## src/rtl/dip_input_ctrl_if.sv

```systemverilog
// CPU device-bus bundle for the DIP/button input block.
// The master modport is the CPU side. The slave modport is the peripheral side.
// The irq wire is present only when DIP_IRQ_EN is defined.
interface dip_input_ctrl_if;
    logic        rd_ena;
    logic        wr_ena;
    logic [11:0] dv_addr;
    logic [31:0] data_fromcpu;
    logic [31:0] data_tocpu;
`ifdef DIP_IRQ_EN
    logic        irq;
`endif

    modport master (
        output rd_ena, wr_ena, dv_addr, data_fromcpu,
`ifdef DIP_IRQ_EN
        input  irq,
`endif
        input  data_tocpu
    );

    modport slave (
        input  rd_ena, wr_ena, dv_addr, data_fromcpu,
`ifdef DIP_IRQ_EN
        output irq,
`endif
        output data_tocpu
    );
endinterface

```

## src/rtl/dip_input_ctrl.sv

```systemverilog
// Switch/button input peripheral: 3-flop sync, shared-counter debounce, W1C change flags, optional irq (DIP_IRQ_EN).
// Latency: read data registered, valid the cycle after rd_ena; input steps settle after DEBOUNCE_CYCLES+2 edges.
// Backpressure: none, the CPU strobes are accepted every cycle and unselected reads return zero for OR-combining.
module dip_input_ctrl #(
    parameter int unsigned WIDTH           = 24,
    parameter logic [11:0] BASEADDR        = 12'h070,
    parameter int unsigned DEBOUNCE_CYCLES = 100000
) (
    input  logic             clk,
    input  logic             rst_n,
    input  logic [WIDTH-1:0] switch,
    dip_input_ctrl_if.slave  bus
);
    localparam int unsigned      CNT_W       = $clog2(DEBOUNCE_CYCLES) + 1;
    localparam logic [CNT_W-1:0] CNT_LAST    = CNT_W'(DEBOUNCE_CYCLES - 1);
    localparam logic [11:0]      ADDR_DATA   = BASEADDR;
    localparam logic [11:0]      ADDR_CHANGE = BASEADDR + 12'h4;
    localparam logic [11:0]      ADDR_RAW    = BASEADDR + 12'h8;
    localparam logic [11:0]      ADDR_MASK   = BASEADDR + 12'hC;

    logic [WIDTH-1:0] sync1;
    logic [WIDTH-1:0] sync2;
    logic [WIDTH-1:0] samp;
    logic [WIDTH-1:0] stable;
    logic [WIDTH-1:0] change;
    logic [CNT_W-1:0] cnt;

    logic             sel_data;
    logic             sel_change;
    logic             sel_raw;
    logic             sel_mask;
    logic             deb_restart;
    logic             deb_done;
    logic [WIDTH-1:0] change_set;
    logic [WIDTH-1:0] change_clr;
    logic [WIDTH-1:0] change_nxt;
    logic [31:0]      rd_val;
    logic             unused_wdata;

`ifdef DIP_IRQ_EN
    logic [WIDTH-1:0] irq_mask;
`endif

    assign sel_data   = (bus.dv_addr == ADDR_DATA);
    assign sel_change = (bus.dv_addr == ADDR_CHANGE);
    assign sel_raw    = (bus.dv_addr == ADDR_RAW);
    assign sel_mask   = (bus.dv_addr == ADDR_MASK);

    // Write data above WIDTH has no destination.
    assign unused_wdata = ^bus.data_fromcpu;

    always_ff @(posedge clk or negedge rst_n) begin
        if (!rst_n) begin
            sync1 <= '0;
            sync2 <= '0;
            samp  <= '0;
        end else begin
            sync1 <= switch;
            sync2 <= sync1;
            samp  <= sync2;
        end
    end

    // One counter covers the whole bus: any movement, or a return to the accepted value, restarts it.
    always_comb begin
        deb_restart = (sync2 != samp) || (samp == stable);
        deb_done    = !deb_restart && (cnt == CNT_LAST);
    end

    always_ff @(posedge clk or negedge rst_n) begin
        if (!rst_n) begin
            stable <= '0;
            cnt    <= '0;
        end else if (deb_restart) begin
            cnt <= '0;
        end else if (deb_done) begin
            stable <= samp;
            cnt    <= '0;
        end else begin
            cnt <= cnt + CNT_W'(1);
        end
    end

    // A flag raised on this edge survives a W1C aimed at the same bit.
    always_comb begin
        change_set = deb_done ? (stable ^ samp) : '0;
        change_clr = (bus.wr_ena && sel_change) ? bus.data_fromcpu[WIDTH-1:0] : '0;
        change_nxt = (change & ~change_clr) | change_set;
    end

    always_ff @(posedge clk or negedge rst_n) begin
        if (!rst_n) begin
            change <= '0;
        end else begin
            change <= change_nxt;
        end
    end

    always_comb begin
        rd_val = '0;
        if (bus.rd_ena) begin
            if (sel_data) begin
                rd_val[WIDTH-1:0] = stable;
            end else if (sel_change) begin
                rd_val[WIDTH-1:0] = change;
            end else if (sel_raw) begin
                rd_val[WIDTH-1:0] = sync2;
`ifdef DIP_IRQ_EN
            end else if (sel_mask) begin
                rd_val[WIDTH-1:0] = irq_mask;
`endif
            end
        end
    end

    always_ff @(posedge clk or negedge rst_n) begin
        if (!rst_n) begin
            bus.data_tocpu <= '0;
        end else begin
            bus.data_tocpu <= rd_val;
        end
    end

`ifdef DIP_IRQ_EN
    always_ff @(posedge clk or negedge rst_n) begin
        if (!rst_n) begin
            irq_mask <= '0;
        end else if (bus.wr_ena && sel_mask) begin
            irq_mask <= bus.data_fromcpu[WIDTH-1:0];
        end
    end

    // Registered from the current flags, so irq trails a flag set or clear by one edge.
    always_ff @(posedge clk or negedge rst_n) begin
        if (!rst_n) begin
            bus.irq <= 1'b0;
        end else begin
            bus.irq <= |(change & irq_mask);
        end
    end
`endif

endmodule

```

## src/flat_wrapper.sv

```systemverilog
// flat-port wrapper written by rule: the top's interface ports become plain ports
module dip_input_ctrl_flat 
#(
    parameter int unsigned WIDTH           = 24,
    parameter logic [11:0] BASEADDR        = 12'h070,
    parameter int unsigned DEBOUNCE_CYCLES = 100000
)
  (clk, rst_n, switch, bus_rd_ena, bus_wr_ena, bus_dv_addr, bus_data_fromcpu, bus_data_tocpu);
  dip_input_ctrl_if bus_i ();
  input  logic clk;
  input  logic rst_n;
  input  logic [WIDTH-1:0] switch;
  input wire logic [$bits(bus_i.rd_ena)-1:0] bus_rd_ena;
  input wire logic [$bits(bus_i.wr_ena)-1:0] bus_wr_ena;
  input wire logic [$bits(bus_i.dv_addr)-1:0] bus_dv_addr;
  input wire logic [$bits(bus_i.data_fromcpu)-1:0] bus_data_fromcpu;
  output wire logic [$bits(bus_i.data_tocpu)-1:0] bus_data_tocpu;
  assign bus_i.rd_ena = bus_rd_ena;
  assign bus_i.wr_ena = bus_wr_ena;
  assign bus_i.dv_addr = bus_dv_addr;
  assign bus_i.data_fromcpu = bus_data_fromcpu;
  assign bus_data_tocpu = bus_i.data_tocpu;
  dip_input_ctrl #(.WIDTH(WIDTH), .BASEADDR(BASEADDR), .DEBOUNCE_CYCLES(DEBOUNCE_CYCLES)) u_core (.clk(clk), .rst_n(rst_n), .switch(switch), .bus(bus_i));
endmodule
```

## config.mk

```make
export PLATFORM = ihp-sg13g2
export DESIGN_NAME = dip_input_ctrl_flat
export DESIGN_NICKNAME = d
export VERILOG_FILES = /design/src/rtl/dip_input_ctrl_if.sv /design/src/rtl/dip_input_ctrl.sv /design/src/flat_wrapper.sv
export SDC_FILE = /design/constraint.sdc
export NUM_CORES = 1
export LEC_CHECK = 0
export BUFFER_PORTS_ARGS = -buffer_cell sg13g2_buf_2
export CAP_MARGIN = 25
export CORE_UTILIZATION = 57
export CTS_BUF_LIST = sg13g2_buf_2 sg13g2_buf_4 sg13g2_buf_8
export DETAILED_ROUTE_END_ITERATION = 8
export GPL_TIMING_DRIVEN = 0
export HOLD_SLACK_MARGIN = 0.12
export MAX_ROUTING_LAYER = Metal4
export PLACE_DENSITY_LB_ADDON = 0.12
export SYNTH_ARGS = -nofsm -noshare
export SYNTH_HDL_FRONTEND = slang
export SYNTH_SLANG_ARGS = --single-unit
```

## constraint.sdc

```tcl
create_clock -name clk -period 1.4 [get_ports clk]
set_input_delay 0.07 -clock clk [delete_from_list [all_inputs] [get_ports clk]]
set_output_delay 0.07 -clock clk [all_outputs]
set_load 0.05 [all_outputs]
```

==> results.cfg, run 1 <==
[outcome]
failed_checks = fanout limit, setup timing
status = finished with violations

[detailed_routing]
routed-via-count = 4864
drc = 0
drtIter0Drc = 316
dr.pass1.iters = 4
ant_nets = 0
via_per_inst = 6.17
drt-wirelength-per-cell_um = 30.4
routed_wl_mm = 23.9

[floorplanning]
row_count = 37
die-area_mm2 = 0.0319
core_area_mm2 = 0.0200
pin_count = 104
dieWidth_um = 179
start_util_pct = 58.8
die_height_um = 179
taps = 0

[setup_path]
rrSetupSlack_ps = -230
crit_fanout = 3
worstPathRequired_ps = 1570
critPathCaptureType = flip-flop
critPathLaunchType = flip-flop
crit_arrival_ps = 1810
critPathKind = reg2reg
reg2regPathDepth = 19

[sta]
min_period_ps = 1630
setup_viol = 62
clock_skew_ps = 8.56
finalMaxSlewViolations = 0
drv_fanout = 1
grt_setup_unrepaired = yes
tightest_slew_ps = 581
hold_viol = 0
relSlewSlack_pct = 76.8
finalCritPeriodShare_pct = 117
fin_ws_ps = -235
setup_tns_ps = -7760
clock.fmax_mhz = 612

[power_and_ir_drop]
vdd_drop_max_mv = 12.6
leakagePower_nw = 409
power_density_mw_per_mm2 = 665
finalPower_mw = 10.6

[grt]
antenna_found_initial = 0
gr-total-overflow = 0
grt_first_pass_wirelength_mm = 35.9
grt_pass1_vias = 5107
grt_max_degree = 17
gr-usage-all-layers_pct = 13.9

[clock_network]
cts_tree = built
cts_buffers = 49
htreeDepth = 5
cts_sinks = 162
clock_path_buffers = 3
clock_latency_ps = 300
cts_root_buffer = buf_8
clk_pin_slew_worst_paths_ps = 30

[yosys]
synthCells = 500
synth_common_cells = 162 x dfrbpq_1, 56 x xnor2_1, 48 x mux2_1, 48 x o21ai_1, 27 x inv_1
synth_area_mm2 = 0.0118
yosys.area.top_type_share_pct = 67.5
ys_ff_latch = 162
synth-seq-area-share_pct = 67.5
synth.area.top_cells = dfrbpq_1 68%, mux2_1 7.4%, xnor2_1 6.9%, o21ai_1 3.7%, a22oi_1 2.2%
ys_types = 26
postSynthAreaPerCell_um2 = 23.5
synth_warnings = 1
synth_top_area_cell = dfrbpq_1
yosys_most_used_dff = dfrbpq_1
yosysMostFrequentCell = dfrbpq_1

[placed_design]
portBuffers = 85
gp_congestion = 0.619
post-place-ws_ps = -660
dpl.hpwl_mm = 15.4

[layout]
final_nets = 860
nFillCells = 686
area_growth_pct = 35.4
multi_input_area_mm2 = 0.00352
antennaDiodeCount = 0
final-seq-area_mm2 = 0.00796
drive_above_1_share_pct = 25.0

[worst_hold_path]
worstHoldPathCells = 0
hold_class = reg2reg

[run]
drv_cap = 0
layer usage:
metal / global-route usage [%] / routed length, um
Metal2: 26.4 / 12800
Metal4: 0.681 / 1320
Metal5: - / 0
Metal3: 14.6 / 9780
flip-flops by register name, summed over array words and instances, names as in the netlist:
name,count
u_core.change,24
u_core.stable,24
u_core.bus.data_tocpu,24
u_core.samp,24
u_core.sync1,24
u_core.sync2,24
u_core.cnt,18
worst max-delay path: stages, from the launching register on:
cell      delay, ps
dfrbpq_2        190
xnor2_1          90
buf_2           100
buf_1            70
buf_1            60
buf_1            60
buf_1            60
buf_1            60
buf_1            60
buf_1            70
buf_1            70
buf_1            60
buf_1            60
buf_1            70
buf_1            60
buf_1            60
buf_1            60
buf_1            70
buf_1            70
o21ai_1          90
path summary, 6_finish.rpt:
check / startpoint / end
worst max-delay path: u_core.stable[5]$_DFFE_PN0P_ / u_core.change[5]$_DFF_PN0_
worst min-delay path: u_core.sync1[10]$_DFF_PN0_ / u_core.sync2[10]$_DFF_PN0_
worst max register to register: u_core.stable[5]$_DFFE_PN0P_ / u_core.change[5]$_DFF_PN0_
worst min register to register: u_core.sync1[10]$_DFF_PN0_ / u_core.sync2[10]$_DFF_PN0_
max in group asynchronous: rst_n / u_core.change[11]$_DFF_PN0_
min in group asynchronous: rst_n / u_core.stable[10]$_DFFE_PN0P_
where the power goes:
group / switching, mW / internal [mW] / total (mW)
Clock: 1.33 / 2.56 / 3.89
Sequential: 0.0464 / 6.21 / 6.26
Combinational: 0.200 / 0.227 / 0.427
area by class of cell:
type | instances | share of cell area (%)
flip-flops and latches | 162 | 50.0
multi-input cells | 281 | 22.1
repair buffers | 233 | 17.2
clock buffers | 49 | 7.26
plain buffers | 26 | 2.09
inverters | 27 | 0.923
tie cells | 8 | 0.365
clock inverters | 2 | 0.0684
through the flow:
step / hold WS (ps) / util (%) / instance area, um^2 / instances
finish: 191 / 79.6 / 15900 / 788
global route: 192 / 79.6 / 15900 / 788
CTS: 168 / 78.3 / 15700 / 780
floorplan: 102 / - / 11800 / 507
detailed placement: 161 / 64.5 / 12900 / 638
global placement: 161 / 62.9 / 12600 / 592
cells in the final DEF, fill, tap and decap left out, types with 10 or more instances in the layout:
master	count
nor2b_1	25
a22oi_1	24
dlygate4sd3_1	55
buf_8	57
buf_1	94
inv_1	29
nor2_2	11
buf_16	10
nand4_1	16
o21ai_1	48
dfrbpq_1	147
mux2_1	48
dfrbpq_2	15
buf_2	91
xnor2_1	56
logic make-up (layout without fill, tap and decap cells):
| family | after synthesis | count (layout) | synth area share, % |
|---|---|---|---|
| muxes | 48 | 48 | 7.41 |
| and+or+nand+nor | 96 | 96 | 7.67 |
| DFF | 162 | 162 | 67.5 |
| buffers and inverters | 56 | 337 | 3.40 |
| AOI/OAI and AO/OA | 72 | 72 | 5.92 |
| other | 1 | 8 | 0.0617 |
| xor gates and xnor gates | 65 | 65 | 8.03 |
repair_timing:
action | 4_1_cts | 5_1_grt
pin swaps | 19 | 27
endpoints found under the hold margin | 56 | 0
hold buffers | 55 | 0
resized for setup | 57 | 23
setup endpoints to repair | 66 | 66
setup buffers | 40 | 12
No activity file was read; power rests on OpenSTA's default activity.
==> run 2: changes to the inputs <==
Settings changed: CORE_UTILIZATION 57 to 50.
==> results.cfg, run 2 (synthesis gave the netlist of run 1 again) <==
[outcome]
status = finished with violations
failed_checks = fanout limit, setup timing

[sta]
grt_setup_unrepaired = yes
clock_skew_ps = 7.09
clock.fmax_mhz = 646
drv_fanout = 1
fin_ws_ps = -148
setup_viol = 62
tightest_slew_ps = 588
relSlewSlack_pct = 76.5
finalCritPeriodShare_pct = 111
min_period_ps = 1550
finalMaxSlewViolations = 0
hold_viol = 0

[power_and_ir_drop]
switching_share_pct = 15.1
finalPower_mw = 10.6
leakagePower_nw = 589
power_density_mw_per_mm2 = 666
switchingPower_mw = 1.60
pwr-share-seq_pct = 59.0
vdd_drop_max_mv = 13.5
pwr-share-comb_pct = 3.9
internal_power_mw = 9.00
clkPwrFrac_pct = 37.0

[layout]
multi_input_area_mm2 = 0.00353
area_growth_pct = 35.3
final_common_cell = dfrbpq_1
drive_above_1_share_pct = 26.2
final_area_mm2 = 0.0159
final_cell_mix = 147 x dfrbpq_1, 93 x buf_2, 81 x buf_1
antennaDiodeCount = 0
final_nets = 851
nFillCells = 986
final-seq-area_mm2 = 0.00796

[run]
drv_cap = 0

[placed_design]
dpl.hpwl_mm = 15.7
gp_congestion = 0.675
portBuffers = 85
placed_area_mm2 = 0.0129
post-place-ws_ps = -697

[detailed_routing]
via_per_inst = 5.93
routed_wl_mm = 22.7
dr.pass1.iters = 4
drtIter0Drc = 287
ant_nets = 0
routed-via-count = 4616
drt-wirelength-per-cell_um = 29.2
drc = 0

[grt]
grtUsagemetal2_pct = 21.7
gr-total-overflow = 0
use_metal4_pct = 0.464
gr-usage-all-layers_pct = 12.2
antenna_found_initial = 0
grt_pass1_vias = 5156
grt_first_pass_wirelength_mm = 35.5
top_usage_layer = Metal2
grt_max_degree = 17
use_metal3_pct = 13.8

[clock_network]
cts_sinks = 162
clk_pin_slew_worst_paths_ps = 30
cts_root_buffer = buf_8
htreeDepth = 5
clock_latency_ps = 310
cts_tree = built
cts_buffers = 49
clock_path_buffers = 3

[worst_hold_path]
hold_class = in2reg
worstHoldPathCells = 5
holdPathEnd = u_core.change[7]$_DFF_PN0_
hp-start = bus_wr_ena

[floorplanning]
core_area_mm2 = 0.0231
start_util_pct = 50.9
taps = 0
dieWidth_um = 188
pin_count = 104
die-area_mm2 = 0.0355
row_count = 40
die_height_um = 188

[setup_path]
crit_fanout = 6
reg2reg_to = u_core.change[14]$_DFF_PN0_
critPathLaunchType = flip-flop
r2r_start = u_core.samp[10]$_DFF_PN0_
reg2regPathDepth = 9
crit_arrival_ps = 1720
critPathKind = reg2reg
worstPathRequired_ps = 1570
critPathCaptureType = flip-flop
rrSetupSlack_ps = -150
## run 2: worst max-delay path, stage by stage (launching register included)
cell and delay, ps:
dfrbpq_1 210, xnor2_1 130, nand4_1 180, nor4_2 180, nand4_1 240, buf_8 150, buf_16 80, buf_16 70
buf_4 80, o21ai_1 90
## run 2: area by class of cell
class / count / share of cell area, %
flip-flops and latches: 162 / 50.1
multi-input cells: 281 / 22.2
repair buffers: 224 / 17.1
clock buffers: 49 / 7.26
plain buffers: 26 / 2.09
inverters: 27 / 0.924
tie cells: 8 / 0.365
clock inverters: 2 / 0.0684
## run 2: layer usage
layer | up-vias | wire (um)
Metal1 | 2390 | -
Metal5 | - | 0
Metal3 | 63 | 10200
Metal4 | 0 | 577
Metal2 | 2163 | 12000
## run 2: power groups by stage
stage | logic [mW] | registers (mW) | clock network (mW)
6_report | 0.416 | 6.26 | 3.92
3_5_place_dp | 0.319 | 6.29 | 0
2_1_floorplan | 0.142 | 6.28 | 0
3_3_place_gp | 0.291 | 6.32 | 0
4_1_cts | 0.409 | 6.26 | 3.95
5_1_grt | 0.449 | 6.26 | 4.16
## run 2: per-stage QoR
| step | util (%) | setup TNS (ps) | std cells | hold slack (ps) |
|---|---|---|---|---|
| CTS | 68.3 | -5010 | 765 | 142 |
| finish | 68.9 | -5610 | 779 | 171 |
| global placement | 54.5 | -138940 | 592 | 161 |
| global route | 68.9 | -13090 | 779 | 162 |
| floorplan | - | 0 | 507 | 102 |
| detailed placement | 56.0 | -27880 | 639 | 161 |
## run 2: worst max path at each step
stage	startpoint	end	slack, ps
after CTS	u_core.samp[23]$_DFF_PN0_	u_core.change[18]$_DFF_PN0_	-130
after floorplan	u_core.cnt[0]$_DFF_PN0_	u_core.cnt[17]$_DFF_PN0_	150
final	u_core.samp[10]$_DFF_PN0_	u_core.change[14]$_DFF_PN0_	-150
after detailed placement	u_core.samp[5]$_DFF_PN0_	u_core.change[11]$_DFF_PN0_	-700
after global placement	rst_n	u_core.sync2[23]$_DFF_PN0_	-830
after global routing	u_core.sync2[15]$_DFF_PN0_	u_core.change[13]$_DFF_PN0_	-260
## run 2: repair_timing
action,4_1_cts,5_1_grt
endpoints found under the setup margin,66,66
setup buffers,22,16
hold buffers,55,0
resized for setup,75,12
endpoints found under the hold margin,56,0
pin swaps,28,20
==> run 3: changes to the inputs <==
Settings changed: CTS_BUF_LIST sg13g2_buf_2 sg13g2_buf_4 sg13g2_buf_8 to sg13g2_buf_16.
==> results.cfg, run 3 (synthesis gave the netlist of run 1 again) <==
[setup_path]
critPathKind = reg2reg
crit_fanout = 7
critPathLaunchType = flip-flop
path_cells = xnor2_1, buf_2, nand4_1, nor4_2, nand2_2, nand4_1, buf_8, buf_16, buf_2, mux2_1
crit_slowest_cell = nand4_1
critical-path-max-stage-delay_ps = 220
critPathCaptureType = flip-flop
worstPathRequired_ps = 1560
crit_arrival_ps = 1730

[placed_design]
portBuffers = 85
gp_congestion = 0.675
post-place-ws_ps = -697
dp_cells = 639
dpl.hpwl_mm = 15.7

[sta]
clock_skew_ps = 9.07
relSlewSlack_pct = 76.3
tightest_slew_ps = 595
hold_viol = 0
drv_fanout = 1
min_period_ps = 1570
fin_ws_ps = -170
finalCritPeriodShare_pct = 112
clock.fmax_mhz = 637
setup_viol = 65
grt_setup_unrepaired = yes
finalMaxSlewViolations = 0

[grt]
grt_max_degree = 17
gr-usage-all-layers_pct = 12.2
grt_first_pass_wirelength_mm = 35.9
gr-total-overflow = 0
antenna_found_initial = 0
grt_pass1_vias = 5178

[floorplanning]
taps = 0
row_count = 40
dieWidth_um = 188
die-area_mm2 = 0.0355
pin_count = 104
start_util_pct = 50.9
die_height_um = 188
core_area_mm2 = 0.0231

[layout]
final_common_cell = dfrbpq_1
multi_input_area_mm2 = 0.00354
final_cell_mix = 144 x dfrbpq_1, 96 x buf_2, 67 x buf_1
final_nets = 841
instances_no_fill = 769
final-seq-area_mm2 = 0.00797
antennaDiodeCount = 0
drive_above_1_share_pct = 27.7
nFillCells = 903
area_growth_pct = 44.1

[detailed_routing]
dr.pass1.iters = 4
via_per_inst = 6.01
drt-wirelength-per-cell_um = 29.6
routed-via-count = 4620
drtIter0Drc = 298
ant_nets = 0
routed_wl_mm = 22.8
drc = 0

[clock_network]
clock_path_buffers = 3
cts_buffers = 49
cts_sinks = 162
cts_tree = built
clk_pin_slew_worst_paths_ps = 20
cts_root_buffer = buf_16
htreeDepth = 5
clock_latency_ps = 290

[run]
drv_cap = 0

[power_and_ir_drop]
leakagePower_nw = 560
clkPwrFrac_pct = 50.5
pwr-share-comb_pct = 3.1
finalPower_mw = 13.5
power_density_mw_per_mm2 = 797
switching_share_pct = 14.8
switchingPower_mw = 1.99
internal_power_mw = 11.5
pwr-share-seq_pct = 46.4
vdd_drop_max_mv = 6.75

[worst_hold_path]
hold_class = in2reg

[outcome]
failed_checks = fanout limit, setup timing
status = finished with violations
-- run 3: changes by cell type in the layout (fill, tap and decap cells not counted), moves of 3 or more --
cell      change
buf_16       +48
buf_8        -46
buf_1        -14
buf_2         +3
dfrbpq_1      -3
dfrbpq_2      +3
-- run 3: worst max-delay path: cells and delay by family, from the launching register on --
kind | cells | cell delay [ps]
xor gates and xnor gates | 1 | 100
buffers and inverters | 4 | 370
DFF | 1 | 200
muxes | 1 | 160
and+or+nand+nor | 4 | 630
-- run 3: repair_timing --
item	4_1_cts	5_1_grt
gates cloned	0	0
setup buffers	25	10
resized for setup	64	33
endpoints found under the hold margin	56	0
hold buffers	55	0
setup endpoints to repair	66	66
pin swaps	22	29
-- run 3: final cells by class --
cell class | instances | share of cell area, %
clock buffer | 49 | 13.1
timing repair buffer | 214 | 15.7
inverter | 27 | 0.868
buffer | 26 | 1.96
clock inverter | 2 | 0.0643
multi-input combinational | 281 | 20.9
tie | 8 | 0.343
sequential | 162 | 47.1
-- run 3: final timing paths --
path | to | start | depth (start not counted) | slack [ps]
max | u_core.stable[3]$_DFFE_PN0P_ | u_core.stable[5]$_DFFE_PN0P_ | 10 | -170
min in group asynchronous | u_core.sync2[21]$_DFF_PN0_ | rst_n | 3 | 280
min reg2reg | u_core.sync2[22]$_DFF_PN0_ | u_core.sync1[22]$_DFF_PN0_ | 0 | 190
max reg2reg | u_core.stable[3]$_DFFE_PN0P_ | u_core.stable[5]$_DFFE_PN0P_ | 10 | -170
max in group asynchronous | u_core.samp[2]$_DFF_PN0_ | rst_n | 5 | 490
min | u_core.bus.data_tocpu[1]$_DFF_PN0_ | bus_dv_addr[11] | 6 | 180
-- run 3: power by group through the flow --
stage	registers, mW	logic, mW	clock network [mW]
floorplan	6.28	0.142	0
global placement	6.32	0.291	0
detailed placement	6.29	0.319	0
CTS	6.26	0.410	6.87
global route	6.28	0.445	7.08
finish	6.27	0.412	6.82
-- run 3: stage by stage --
| stage | util (%) | area, um^2 | hold slack [ps] | setup TNS, ps |
|---|---|---|---|---|
| 2_1_floorplan | - | 11800 | 102 | 0 |
| 3_3_place_gp | 54.5 | 12600 | 161 | -138940 |
| 3_5_place_dp | 56.0 | 12900 | 161 | -27880 |
| 4_1_cts | 72.5 | 16700 | 146 | -5780 |
| 5_1_grt | 73.4 | 16900 | 185 | -14590 |
| 6_report | 73.4 | 16900 | 183 | -7920 |
-- run 3: routing by layer --
metal | up-vias | global-route usage [%] | wire length [um]
Metal5 | - | - | 0
Metal4 | 0 | 0.313 | 457
Metal3 | 73 | 14.1 | 10300
Metal2 | 2174 | 21.7 | 12000
Metal1 | 2373 | - | -
